==> src/rtl/pipe_hazard_ctrl.sv <==
// Stall/flush sequencer for a 5-stage pipeline: load-use interlock, taken-branch
// flush and a data-memory req/ready handshake with an optional timeout.
module pipe_hazard_ctrl #(
  parameter int REG_AW      = 5,
  parameter int MEM_TIMEOUT = 64,
  parameter int CNT_W       = 16
) (
  input  logic              clk_i,
  input  logic              rst_i,
  input  logic [REG_AW-1:0] id_rs1_i,
  input  logic [REG_AW-1:0] id_rs2_i,
  input  logic              ex_memread_i,
  input  logic [REG_AW-1:0] ex_rd_i,
  input  logic              branch_taken_i,
  input  logic              mem_access_i,
  input  logic              dmem_ready_i,
  output logic              dmem_req_o,
  output logic              pc_we_o,
  output logic              ifid_we_o,
  output logic              ifid_flush_o,
  output logic              idex_bubble_o,
  output logic              idex_we_o,
  output logic              exmem_we_o,
  output logic              memwb_bubble_o,
  output logic              err_o,
  output logic [CNT_W-1:0]  stall_cnt_o
);

  localparam int WAIT_W  = (MEM_TIMEOUT > 1) ? $clog2(MEM_TIMEOUT) : 1;
  localparam int TO_LAST = (MEM_TIMEOUT > 0) ? MEM_TIMEOUT - 1 : 0;

  typedef enum logic [1:0] {RUN, MEM_WAIT, MEM_ERR} state_t;

  state_t             state_reg;
  logic [WAIT_W-1:0]  wait_cnt_reg;
  logic               err_reg;
  logic [CNT_W-1:0]   stall_cnt_reg;

  logic load_use;
  logic freeze;
  logic timeout_hit;

  assign load_use = ex_memread_i && (ex_rd_i != '0) &&
                    ((ex_rd_i == id_rs1_i) || (ex_rd_i == id_rs2_i));

  assign freeze = ((state_reg == RUN) && mem_access_i && !dmem_ready_i) ||
                  ((state_reg == MEM_WAIT) && !dmem_ready_i) ||
                  (state_reg == MEM_ERR);

  assign timeout_hit = (MEM_TIMEOUT != 0) && (wait_cnt_reg == WAIT_W'(TO_LAST));

  // The ready cycle of MEM_WAIT falls through to the hazard checks, so a
  // load-use or branch held off by the freeze is honoured as the pipe moves.
  always_comb begin
    pc_we_o        = 1'b1;
    ifid_we_o      = 1'b1;
    ifid_flush_o   = 1'b0;
    idex_bubble_o  = 1'b0;
    idex_we_o      = 1'b1;
    exmem_we_o     = 1'b1;
    memwb_bubble_o = 1'b0;
    case (state_reg)
      RUN:      dmem_req_o = mem_access_i;
      MEM_WAIT: dmem_req_o = 1'b1;
      default:  dmem_req_o = 1'b0;
    endcase

    if (freeze) begin
      pc_we_o        = 1'b0;
      ifid_we_o      = 1'b0;
      idex_we_o      = 1'b0;
      exmem_we_o     = 1'b0;
      memwb_bubble_o = 1'b1;
    end else if (load_use) begin
      pc_we_o       = 1'b0;
      ifid_we_o     = 1'b0;
      idex_bubble_o = 1'b1;
    end else if (branch_taken_i) begin
      ifid_flush_o = 1'b1;
    end

    if (!rst_i) begin
      pc_we_o        = 1'b0;
      ifid_we_o      = 1'b0;
      ifid_flush_o   = 1'b0;
      idex_bubble_o  = 1'b1;
      idex_we_o      = 1'b0;
      exmem_we_o     = 1'b0;
      memwb_bubble_o = 1'b1;
      dmem_req_o     = 1'b0;
    end
  end

  always_ff @(posedge clk_i) begin
    if (!rst_i) begin
      state_reg     <= RUN;
      wait_cnt_reg  <= '0;
      err_reg       <= 1'b0;
      stall_cnt_reg <= '0;
    end else begin
      if (!pc_we_o && (stall_cnt_reg != '1))
        stall_cnt_reg <= stall_cnt_reg + 1'b1;

      case (state_reg)
        RUN: begin
          if (mem_access_i && !dmem_ready_i) begin
            state_reg    <= MEM_WAIT;
            wait_cnt_reg <= '0;
          end
        end
        MEM_WAIT: begin
          if (dmem_ready_i) begin
            state_reg    <= RUN;
            wait_cnt_reg <= '0;
          end else if (timeout_hit) begin
            state_reg <= MEM_ERR;
            err_reg   <= 1'b1;
          end else begin
            wait_cnt_reg <= wait_cnt_reg + 1'b1;
          end
        end
        default: begin
          state_reg <= MEM_ERR;
          err_reg   <= 1'b1;
        end
      endcase
    end
  end

  assign err_o       = err_reg;
  assign stall_cnt_o = stall_cnt_reg;

endmodule

==> config.mk <==
export PLATFORM = asap7
export DESIGN_NAME = pipe_hazard_ctrl
export DESIGN_NICKNAME = d
export VERILOG_FILES = /design/src/rtl/pipe_hazard_ctrl.sv
export SDC_FILE = /design/constraint.sdc
export NUM_CORES = 1
export LEC_CHECK = 0
export BUFFER_PORTS_ARGS = -buffer_cell BUFx4_ASAP7_75t_R
export CAP_MARGIN = 30
export CELL_PAD_IN_SITES_DETAIL_PLACEMENT = 1
export CELL_PAD_IN_SITES_GLOBAL_PLACEMENT = 1
export CORE_MARGIN = 1
export CORE_UTILIZATION = 41
export CORNER = BC
export CTS_CLUSTER_SIZE = 28
export DETAILED_ROUTE_END_ITERATION = 12
export GPL_TIMING_DRIVEN = 0
export PLACE_DENSITY_LB_ADDON = 0.12
export SETUP_SLACK_MARGIN = 10.0
export SYNTH_ARGS = -nofsm -noshare
export SYNTH_HDL_FRONTEND = slang
export SYNTH_SLANG_ARGS = --single-unit
export TNS_END_PERCENT = 5
==> constraint.sdc <==
# times in ps, capacitances in fF
create_clock -name clk_i -period 275 [get_ports clk_i]
set_input_delay 27.5 -clock clk_i [delete_from_list [all_inputs] [get_ports clk_i]]
set_output_delay 27.5 -clock clk_i [all_outputs]
set_load 0.5 [all_outputs]
==> results of run 1 <==
-- power by group through the flow --
stage / sequential, uW / clock, uW / combinational, uW
detailed placement: 148 / 0 / 61.7
floorplan: 148 / 0 / 37.8
CTS: 143 / 84.3 / 61.9
global placement: 148 / 0 / 60.7
global route: 143 / 89.4 / 64.5
finish: 143 / 84.0 / 61.9
-- logic make-up (layout without fill, tap and decap cells) --
| family | count (synthesis) | after routing |
|---|---|---|
| compound gates | 45 | 45 |
| flops | 25 | 25 |
| buf+inv | 35 | 84 |
| simple gates | 54 | 54 |
| xor+xnor | 12 | 12 |
-- worst max-delay path, stage by stage (launching register included) --
cell	delay [ps]
DFFHQNx1	46
INVx1	19
OA211x2	25
NOR2x1	22
NAND2x1	20
INVx1	18
BUFx2	18
BUFx4	17
-- worst max-delay path by stage --
stage / start / end / slack (ps) / cells past startpoint
after floorplan: stall_cnt_o[1]$_SDFFE_PN0P_ / stall_cnt_o[5]$_SDFFE_PN0P_ / 56 / 8
after global placement: stall_cnt_o[1]$_SDFFE_PN0P_ / stall_cnt_o[5]$_SDFFE_PN0P_ / 46 / 8
after detailed placement: stall_cnt_o[1]$_SDFFE_PN0P_ / stall_cnt_o[5]$_SDFFE_PN0P_ / 44 / 8
after CTS: state_reg[0]$_SDFFE_PN0P_ / pc_we_o / 18 / 7
after global routing: state_reg[0]$_SDFFE_PN0P_ / pc_we_o / 13 / 7
final: state_reg[0]$_SDFFE_PN0P_ / pc_we_o / 23 / 7
-- timing repair --
item,4_1_cts,5_1_grt
setup buffers,0,1
endpoints found under the setup margin,0,1
endpoints found under the hold margin,0,0
gates resized for setup,0,0
-- cell type report --
class                   instances  share of cell area [%]
plain buffers                   9                    3.52
clock buffers                   4                    1.60
inverters                      26                    4.04
multi-input cells             111                    43.4
flip-flops and latches         25                    25.9
well taps                      52                    5.38
repair buffers                 45                    16.2
-- layer usage --
| layer | wire [um] | GRT usage, % |
|---|---|---|
| M2 | 179 | 13.5 |
| M7 | 0 | 0 |
| M3 | 225 | 14.1 |
| M4 | 27 | 2.31 |
| M6 | 0 | 0 |
| M5 | 31 | 3.45 |
-- per-stage QoR --
stage | setup WS, ps | hold WS (ps) | total power (uW) | utilization, % | instance area, um2
floorplan | 56.1 | 38.2 | 186 | - | 21.6
global placement | 46.4 | 40.1 | 209 | 54.4 | 27.6
detailed placement | 44.3 | 40.8 | 210 | 54.4 | 27.6
CTS | 18.2 | 10.6 | 289 | 55.3 | 28.1
global route | 12.5 | 9.51 | 297 | 55.5 | 28.2
finish | 22.9 | 10.9 | 289 | 55.5 | 28.2
-- cells in the final DEF, fill, tap and decap left out, drive strengths merged --
cell    count
BUF        58
INV        26
DFFHQN     25
OAI21      16
OA211      12
OR3        11
XOR2       10
AO21        9
AND3        8
OR2         7
NOR2        6
AND2        5
OR5         5
OR4         5
NAND2       4
OA21        4
XNOR2       2
AND4        2
NAND3       1
AO32        1
AO221       1
AOI22       1
AOI21       1
==> results.toml, run 1 <==
[status]
run_status = "finished clean"

[clock_network]
htreeDepth = 1
cts.root.buffer_cell = "BUFx2"
hold_buffers = 0
clock_latency_ps = 38
clk_path_buf_depth = 2
cts.sinks = 25
cts_buffers = 3
path_clk_slew_ps = 34
tritoncts = "done"

[die]
start_util_pct = 42.6
core_region_area_um2 = 50.8
die_y_um = 9.26
die-area_um2 = 85.8
rows = 26
ios = 46
fp.dieW_um = 9.26

[pwr]
power.leakage_uw = 0.0190
p_sw_uw = 70.6
pwr-share-seq_pct = 49.5
irDropWorstVdd_mv = 2.15
power_frac_comb_pct = 21.4
power.internal_uw = 218
clockPowerShare_pct = 29.1
switching_share_pct = 24.5
power_density_nw_per_um2 = 10200

[placement]
hpwlAfterDp_um = 379
dpl.cell_count = 267
routabilityCongestion = 0.539
io_buffers = 44

[yosys]
synth_top_area_share_pct = 33.7
synthAdderAreaFrac_pct = 0
synth_most_common_cell = "INVx1"
ys_warn_count = 1
synthesis.area_um2 = 21.6
synthTopCellsByArea = "DFFHQNx1 (34%), OAI21x1 (8.6%), XOR2x2 (7.4%), OA211x2 (6.5%), INVx1 (5.3%)"
synth_comb_area_leader = "simple AND/OR/NAND/NOR gates"
synthXorXnorAreaFrac_pct = 8.89
ys.flop_type = "DFFHQNx1"
synth.distinct_cells = 32
async_flop_share_pct = 0
synth.net_count = 192
syn_inst = 171
synth-simple-area-share_pct = 24.5
synth_commonest_cells = "INVx1 (26), DFFHQNx1 (25), OAI21x1 (16)"
ys_ff_latch = 25
synth_area_per_cell_um2 = 0.127
synth_compound_area_share_pct = 23.1
yosys.area.top_type = "DFFHQNx1"
synth_seq_area_share_pct = 33.7

[critical_path]
r2r-start = "stall_cnt_o[3]$_SDFFE_PN0P_"
r2r_cells = 8
endpoint_kind = "output port"
r2r_end = "stall_cnt_o[4]$_SDFFE_PN0P_"
start_kind = "flop"
rrSetupSlack_ps = 46
criticalPathCategory = "reg -> out"
cp_max_fo = 7
cp.arrival_ps = 225
worst_ep_required_time_ps = 248

[final_layout]
multi_input_area_um2 = 12.2
stdcell_count = 272
final_nets = 242
seqCellArea_um2 = 7.29
antennaDiodeCount = 0
nFillCells = 379
drive_gt1_share_pct = 48.6
layout-area-overhead-vs-synth_pct = 30.3
largest_register_ffs = 16

[hold_path]
hp-class = "in -> reg"
hold_depth = 3
hold_start = "rst_i"
min_to = "stall_cnt_o[12]$_SDFFE_PN0P_"

[sta]
worst_pin_slew_ps = 50.6
min_period_over_period_pct = 91.7
finalHoldViolCount = 0
rsz0062_at_grt = "no"
relSlewSlack_pct = 84.2
fin_crit_ps = 252
tns_ps = 0
fmax_mhz = 3970
drv_slew = 0
clock_skew_ps = 3.99
setup_viol = 0

[drt]
post_drt_wl_per_cell_um = 1.70
dr.pass1.iters = 3
antenna_left = 0
post_drt_via_cell_ratio = 6.20
vias = 1686
totalWireLength_um = 463
drt-initial-drc-count = 12
drc = 0

[global_routing]
grt_overflow = 0
grt_max_degree = 15
grt_pass1_wl_um = 763
first_global_vias = 1711
track_usage_pct = 6.86

[run]
cap_violations = 0
(Power assumes the default switching activity.)
==> inputs of run 2 (changes only) <==
--- a/config.mk
+++ b/config.mk
@@ -10,7 +10,7 @@
 export CELL_PAD_IN_SITES_DETAIL_PLACEMENT = 1
 export CELL_PAD_IN_SITES_GLOBAL_PLACEMENT = 1
 export CORE_MARGIN = 1
-export CORE_UTILIZATION = 41
+export CORE_UTILIZATION = 44
 export CORNER = BC
 export CTS_CLUSTER_SIZE = 28
 export DETAILED_ROUTE_END_ITERATION = 12
==> constraint.sdc (replaced) <==
# times in ps, capacitances in fF
create_clock -name clk_i -period 320 [get_ports clk_i]
set_input_delay 32 -clock clk_i [delete_from_list [all_inputs] [get_ports clk_i]]
set_output_delay 32 -clock clk_i [all_outputs]
set_load 0.5 [all_outputs]
==> results.toml, run 2 (synthesis gave the netlist of run 1 again) <==
[die]
fp.dieW_um = 9.01
die-area_um2 = 81.2
core_region_area_um2 = 47.0
start_util_pct = 46.0
die_y_um = 9.01
ios = 46
rows = 25

[sta]
relSlewSlack_pct = 84.2
fin_crit_ps = 257
tns_ps = 0
finalHoldViolCount = 0
drv_slew = 0
rsz0062_at_grt = "no"
clock_skew_ps = 3.86
worst_pin_slew_ps = 50.6
fmax_mhz = 3890
fin_ws_ps = 62.7
setup_viol = 0
min_period_over_period_pct = 80.4

[global_routing]
track_usage_pct = 7.64
grt_max_degree = 16
grt_overflow = 0
grt_pass1_wl_um = 783
first_global_vias = 1773

[clock_network]
hold_buffers = 0
path_clk_slew_ps = 35
clock_latency_ps = 39
cts_buffers = 3
cts_resized = 0
cts_setup_buffers = 0
clk_path_buf_depth = 2
tritoncts = "done"
cts.root.buffer_cell = "BUFx2"
htreeDepth = 1
cts.sinks = 25

[placement]
hpwlAfterDp_um = 387
io_buffers = 44
place_ws_ps = 87.8
routabilityCongestion = 0.521

[pwr]
power.leakage_uw = 0.0191
power_density_nw_per_um2 = 9580
irDropWorstVdd_mv = 2.52
finalPower_uw = 271

[final_layout]
drive_gt1_share_pct = 48.4
layout_common_cells = "BUFx4 (44), INVx1 (26), DFFHQNx1 (25), OAI21x1 (16), OA211x2 (12)"
layout-area-overhead-vs-synth_pct = 30.5
antennaDiodeCount = 0
largest_register_ffs = 16
nFillCells = 363
final_nets = 241
mostFrequentLayoutCell = "BUFx4"

[hold_path]
hp-class = "in -> reg"

[status]
run_status = "finished clean"

[critical_path]
worst_ep_required_time_ps = 288
start_kind = "flop"
criticalPathCategory = "reg -> out"
endpoint_kind = "output port"
cp.arrival_ps = 225
cp_max_fo = 7

[drt]
post_drt_wl_per_cell_um = 1.77
vias = 1688
post_drt_via_cell_ratio = 6.28
antenna_left = 0
dr.pass1.iters = 3
drc = 0
drt-initial-drc-count = 27
totalWireLength_um = 476

[run]
cap_violations = 0
==> run 2: cell types whose count changed in the layout (fill, tap and decap cells not counted), sizes merged <==
cell	change
BUF	-1
==> run 2: worst max-delay path, cell delays in order (launching register included) <==
cell and delay (ps):
DFFHQNx1 46, INVx1 19, OA211x2 25, NOR2x1 20, NAND2x1 23, INVx1 18, BUFx2 18, BUFx4 17
==> run 2: report_power, final <==
group	internal [uW]	switching, uW
logic	32.9	20.0
clock network	54.6	40.2
registers	120	2.80
total	208	63.0
==> run 2: metal layers <==
metal	track usage [%]	wire, um	vias to the layer above
M5	3.49	30	0
M4	2.03	26	36
M7	0	0	-
M3	16.6	249	67
M6	0	0	0
M2	14.9	170	901
M1	-	-	684
==> run 2: final timing paths <==
kind                                              startpoint                           end  slack, ps  cells after the start
worst max-delay path               state_reg[0]$_SDFFE_PN0P_                       pc_we_o         63                      7
worst min register to register  stall_cnt_o[14]$_SDFFE_PN0P_  stall_cnt_o[14]$_SDFFE_PN0P_         43                      1
worst max register to register   stall_cnt_o[1]$_SDFFE_PN0P_  stall_cnt_o[15]$_SDFFE_PN0P_         93                      6
worst min-delay path                                   rst_i  stall_cnt_o[12]$_SDFFE_PN0P_         15                      3
==> run 2: layout make-up <==
class,instances,area [um2],share of cell area [%]
Buffer,9,0.991,3.51
Clock buffer,4,0.656,2.32
Inverter,26,1.14,4.03
Multi-Input combinational cell,111,12.2,43.3
Sequential cell,25,7.29,25.8
Tap cell,50,1.46,5.16
Timing Repair Buffer,44,4.49,15.9
==> run 2: per-stage QoR <==
stage,instances,instance area [um2],utilization [%],hold WS (ps)
6_report,269,28.2,60.1,15.5
2_1_floorplan,171,21.6,-,38.2
3_3_place_gp,265,27.6,58.7,39.7
4_1_cts,269,28.2,60.1,14.8
3_5_place_dp,265,27.6,58.7,40.5
5_1_grt,269,28.2,60.1,15.2
==> inputs of run 3 (changes only) <==
--- a/config.mk
+++ b/config.mk
@@ -10,7 +10,7 @@
 export CELL_PAD_IN_SITES_DETAIL_PLACEMENT = 1
 export CELL_PAD_IN_SITES_GLOBAL_PLACEMENT = 1
 export CORE_MARGIN = 1
-export CORE_UTILIZATION = 44
+export CORE_UTILIZATION = 37
 export CORNER = BC
 export CTS_CLUSTER_SIZE = 28
 export DETAILED_ROUTE_END_ITERATION = 12
==> constraint.sdc (replaced) <==
# times in ps, capacitances in fF
create_clock -name clk_i -period 230 [get_ports clk_i]
set_input_delay 23 -clock clk_i [delete_from_list [all_inputs] [get_ports clk_i]]
set_output_delay 23 -clock clk_i [all_outputs]
set_load 0.5 [all_outputs]
==> results.toml, run 3 (synthesis gave the netlist of run 1 again) <==
[sta]
fin_crit_ps = 216
worst_pin_slew_ps = 49.3
clock_skew_ps = 4.05
finalHoldViolCount = 0
setup_viol = 0
relSlewSlack_pct = 84.6
fmax_mhz = 4630
min_period_over_period_pct = 93.9
rsz0062_at_grt = "yes"
drv_slew = 0
whs_ps = 5.55

[global_routing]
first_global_vias = 1853
track_usage_pct = 6.71
grt_max_degree = 16
grt_pass1_wl_um = 792
grt_overflow = 0

[die]
start_util_pct = 37.6
ios = 46
core_region_area_um2 = 57.6
die-area_um2 = 93.1
die_y_um = 9.65
rows = 28
fp.dieW_um = 9.65

[drt]
post_drt_wl_per_cell_um = 1.67
antenna_left = 0
m2_length_um = 174
post_drt_via_cell_ratio = 6.00
vias = 1734
drc = 0
drt-initial-drc-count = 20
dr_wl_m3_um = 245
dr.pass1.iters = 3
route.m4.wl_um = 34
totalWireLength_um = 482

[final_layout]
seqCellArea_um2 = 7.30
largest_register_ffs = 16
nFillCells = 409
multi_input_area_um2 = 12.3
layout-area-overhead-vs-synth_pct = 37.9
drive_gt1_share_pct = 53.6
final_nets = 255
antennaDiodeCount = 0
mostFrequentLayoutCell = "BUFx4"
layout_common_cells = "BUFx4 (44), INVx1 (24), DFFHQNx1 (24), BUFx3 (16), OAI21x1 (16)"

[critical_path]
r2r_cells = 8
endpoint_kind = "flop"
cp_max_fo = 10
cp_slowest_cell = "DFFHQNx2"
cp_slowest_stage_delay_ps = 55
rrSetupSlack_ps = 14
cp.arrival_ps = 254
crit_chain = "OR4x2 > OR3x2 > NOR2x2 > AO21x2 > BUFx6f > BUFx12f > OAI21x1 > OA211x2"
r2r-start = "stall_cnt_o[9]$_SDFFE_PN0P_"
worst_ep_required_time_ps = 268
start_kind = "flop"
r2r_end = "stall_cnt_o[5]$_SDFFE_PN0P_"
criticalPathCategory = "reg -> reg"

[placement]
hpwlAfterDp_um = 385
routabilityCongestion = 0.526
io_buffers = 44

[run]
cap_violations = 0

[hold_path]
hold_start = "rst_i"
min_to = "stall_cnt_o[12]$_SDFFE_PN0P_"
hold_depth = 3
hp-class = "in -> reg"

[clock_network]
path_clk_slew_ps = 34
cts_buffers = 3
clk_path_buf_depth = 2
clock_latency_ps = 39
tritoncts = "done"
cts.root.buffer_cell = "BUFx2"
htreeDepth = 1
cts.sinks = 25
hold_buffers = 0

[pwr]
finalPower_uw = 385
power.leakage_uw = 0.0211
irDropWorstVdd_mv = 4.41
power_density_nw_per_um2 = 12900

[status]
run_status = "finished clean"
## run 3: cell types whose count changed in the layout (fill, tap and decap cells not counted)
cell and delta:
BUFx2 -2, BUFx3 +16, DFFHQNx1 -1, DFFHQNx2 +1
INVx1 -2, INVx2 +2, NAND2x1 -1, NAND2x2 +1
NOR2x1 -1, NOR2x2 +1
## run 3: worst max path at each step
| stage | startpoint | to | slack [ps] | cells past startpoint |
|---|---|---|---|---|
| floorplan | stall_cnt_o[1]$_SDFFE_PN0P_ | stall_cnt_o[5]$_SDFFE_PN0P_ | 11 | 8 |
| global placement | stall_cnt_o[1]$_SDFFE_PN0P_ | stall_cnt_o[5]$_SDFFE_PN0P_ | 0.5 | 8 |
| detailed placement | stall_cnt_o[1]$_SDFFE_PN0P_ | stall_cnt_o[5]$_SDFFE_PN0P_ | -2 | 8 |
| CTS | stall_cnt_o[4]$_SDFFE_PN0P_ | stall_cnt_o[5]$_SDFFE_PN0P_ | 10 | 8 |
| global route | stall_cnt_o[9]$_SDFFE_PN0P_ | stall_cnt_o[5]$_SDFFE_PN0P_ | 8 | 8 |
| finish | stall_cnt_o[9]$_SDFFE_PN0P_ | stall_cnt_o[5]$_SDFFE_PN0P_ | 14 | 8 |
## run 3: layout make-up
cell class,instances,area share (%)
repair buffers,59,19.5
well taps,56,5.47
inverters,26,3.91
plain buffers,8,3.13
multi-input cells,111,41.3
flip-flops and latches,25,24.5
clock buffers,4,2.20
## run 3: critical path, delay by kind of cell, from the launching register on
family | cells | cell delay, ps
compound gates | 3 | 48
buf+inv | 2 | 31
flops | 1 | 55
simple gates | 3 | 79
## run 3: where the power goes
| group | total (uW) | internal (uW) | switching (uW) |
|---|---|---|---|
| sequential | 169 | 167 | 1.99 |
| clock | 132 | 76.0 | 56.4 |
| combinational | 83.3 | 51.5 | 31.8 |
| total | 385 | 295 | 90.2 |
## run 3: metrics by stage
stage	worst slack [ps]	instance area [um2]	util (%)	std cells	setup TNS, ps
global placement	0.474	27.8	48.2	271	0
CTS	9.79	29.4	51.0	284	0
global route	8.35	29.8	51.8	289	0
finish	13.9	29.8	51.8	289	0
detailed placement	-2.31	27.8	48.2	271	-3.33
floorplan	11.1	21.6	-	171	0
## run 3: routing by layer
metal	vias up	share of wire [%]	global-route usage, %
M7	-	0	0
M6	0	0	0
M5	0	5.6	2.84
M4	32	7.1	1.95
M3	81	51	14.2
M2	909	36	13.5
M1	712	-	-
## run 3: timing repair
action                                 in CTS  in global routing
endpoints found under the hold margin       0                  0
setup endpoints to repair                  12                  6
resized for setup                           5                  1
setup buffers                               9                  6
pin swaps                                   1                  4
cloned                                      0                  0
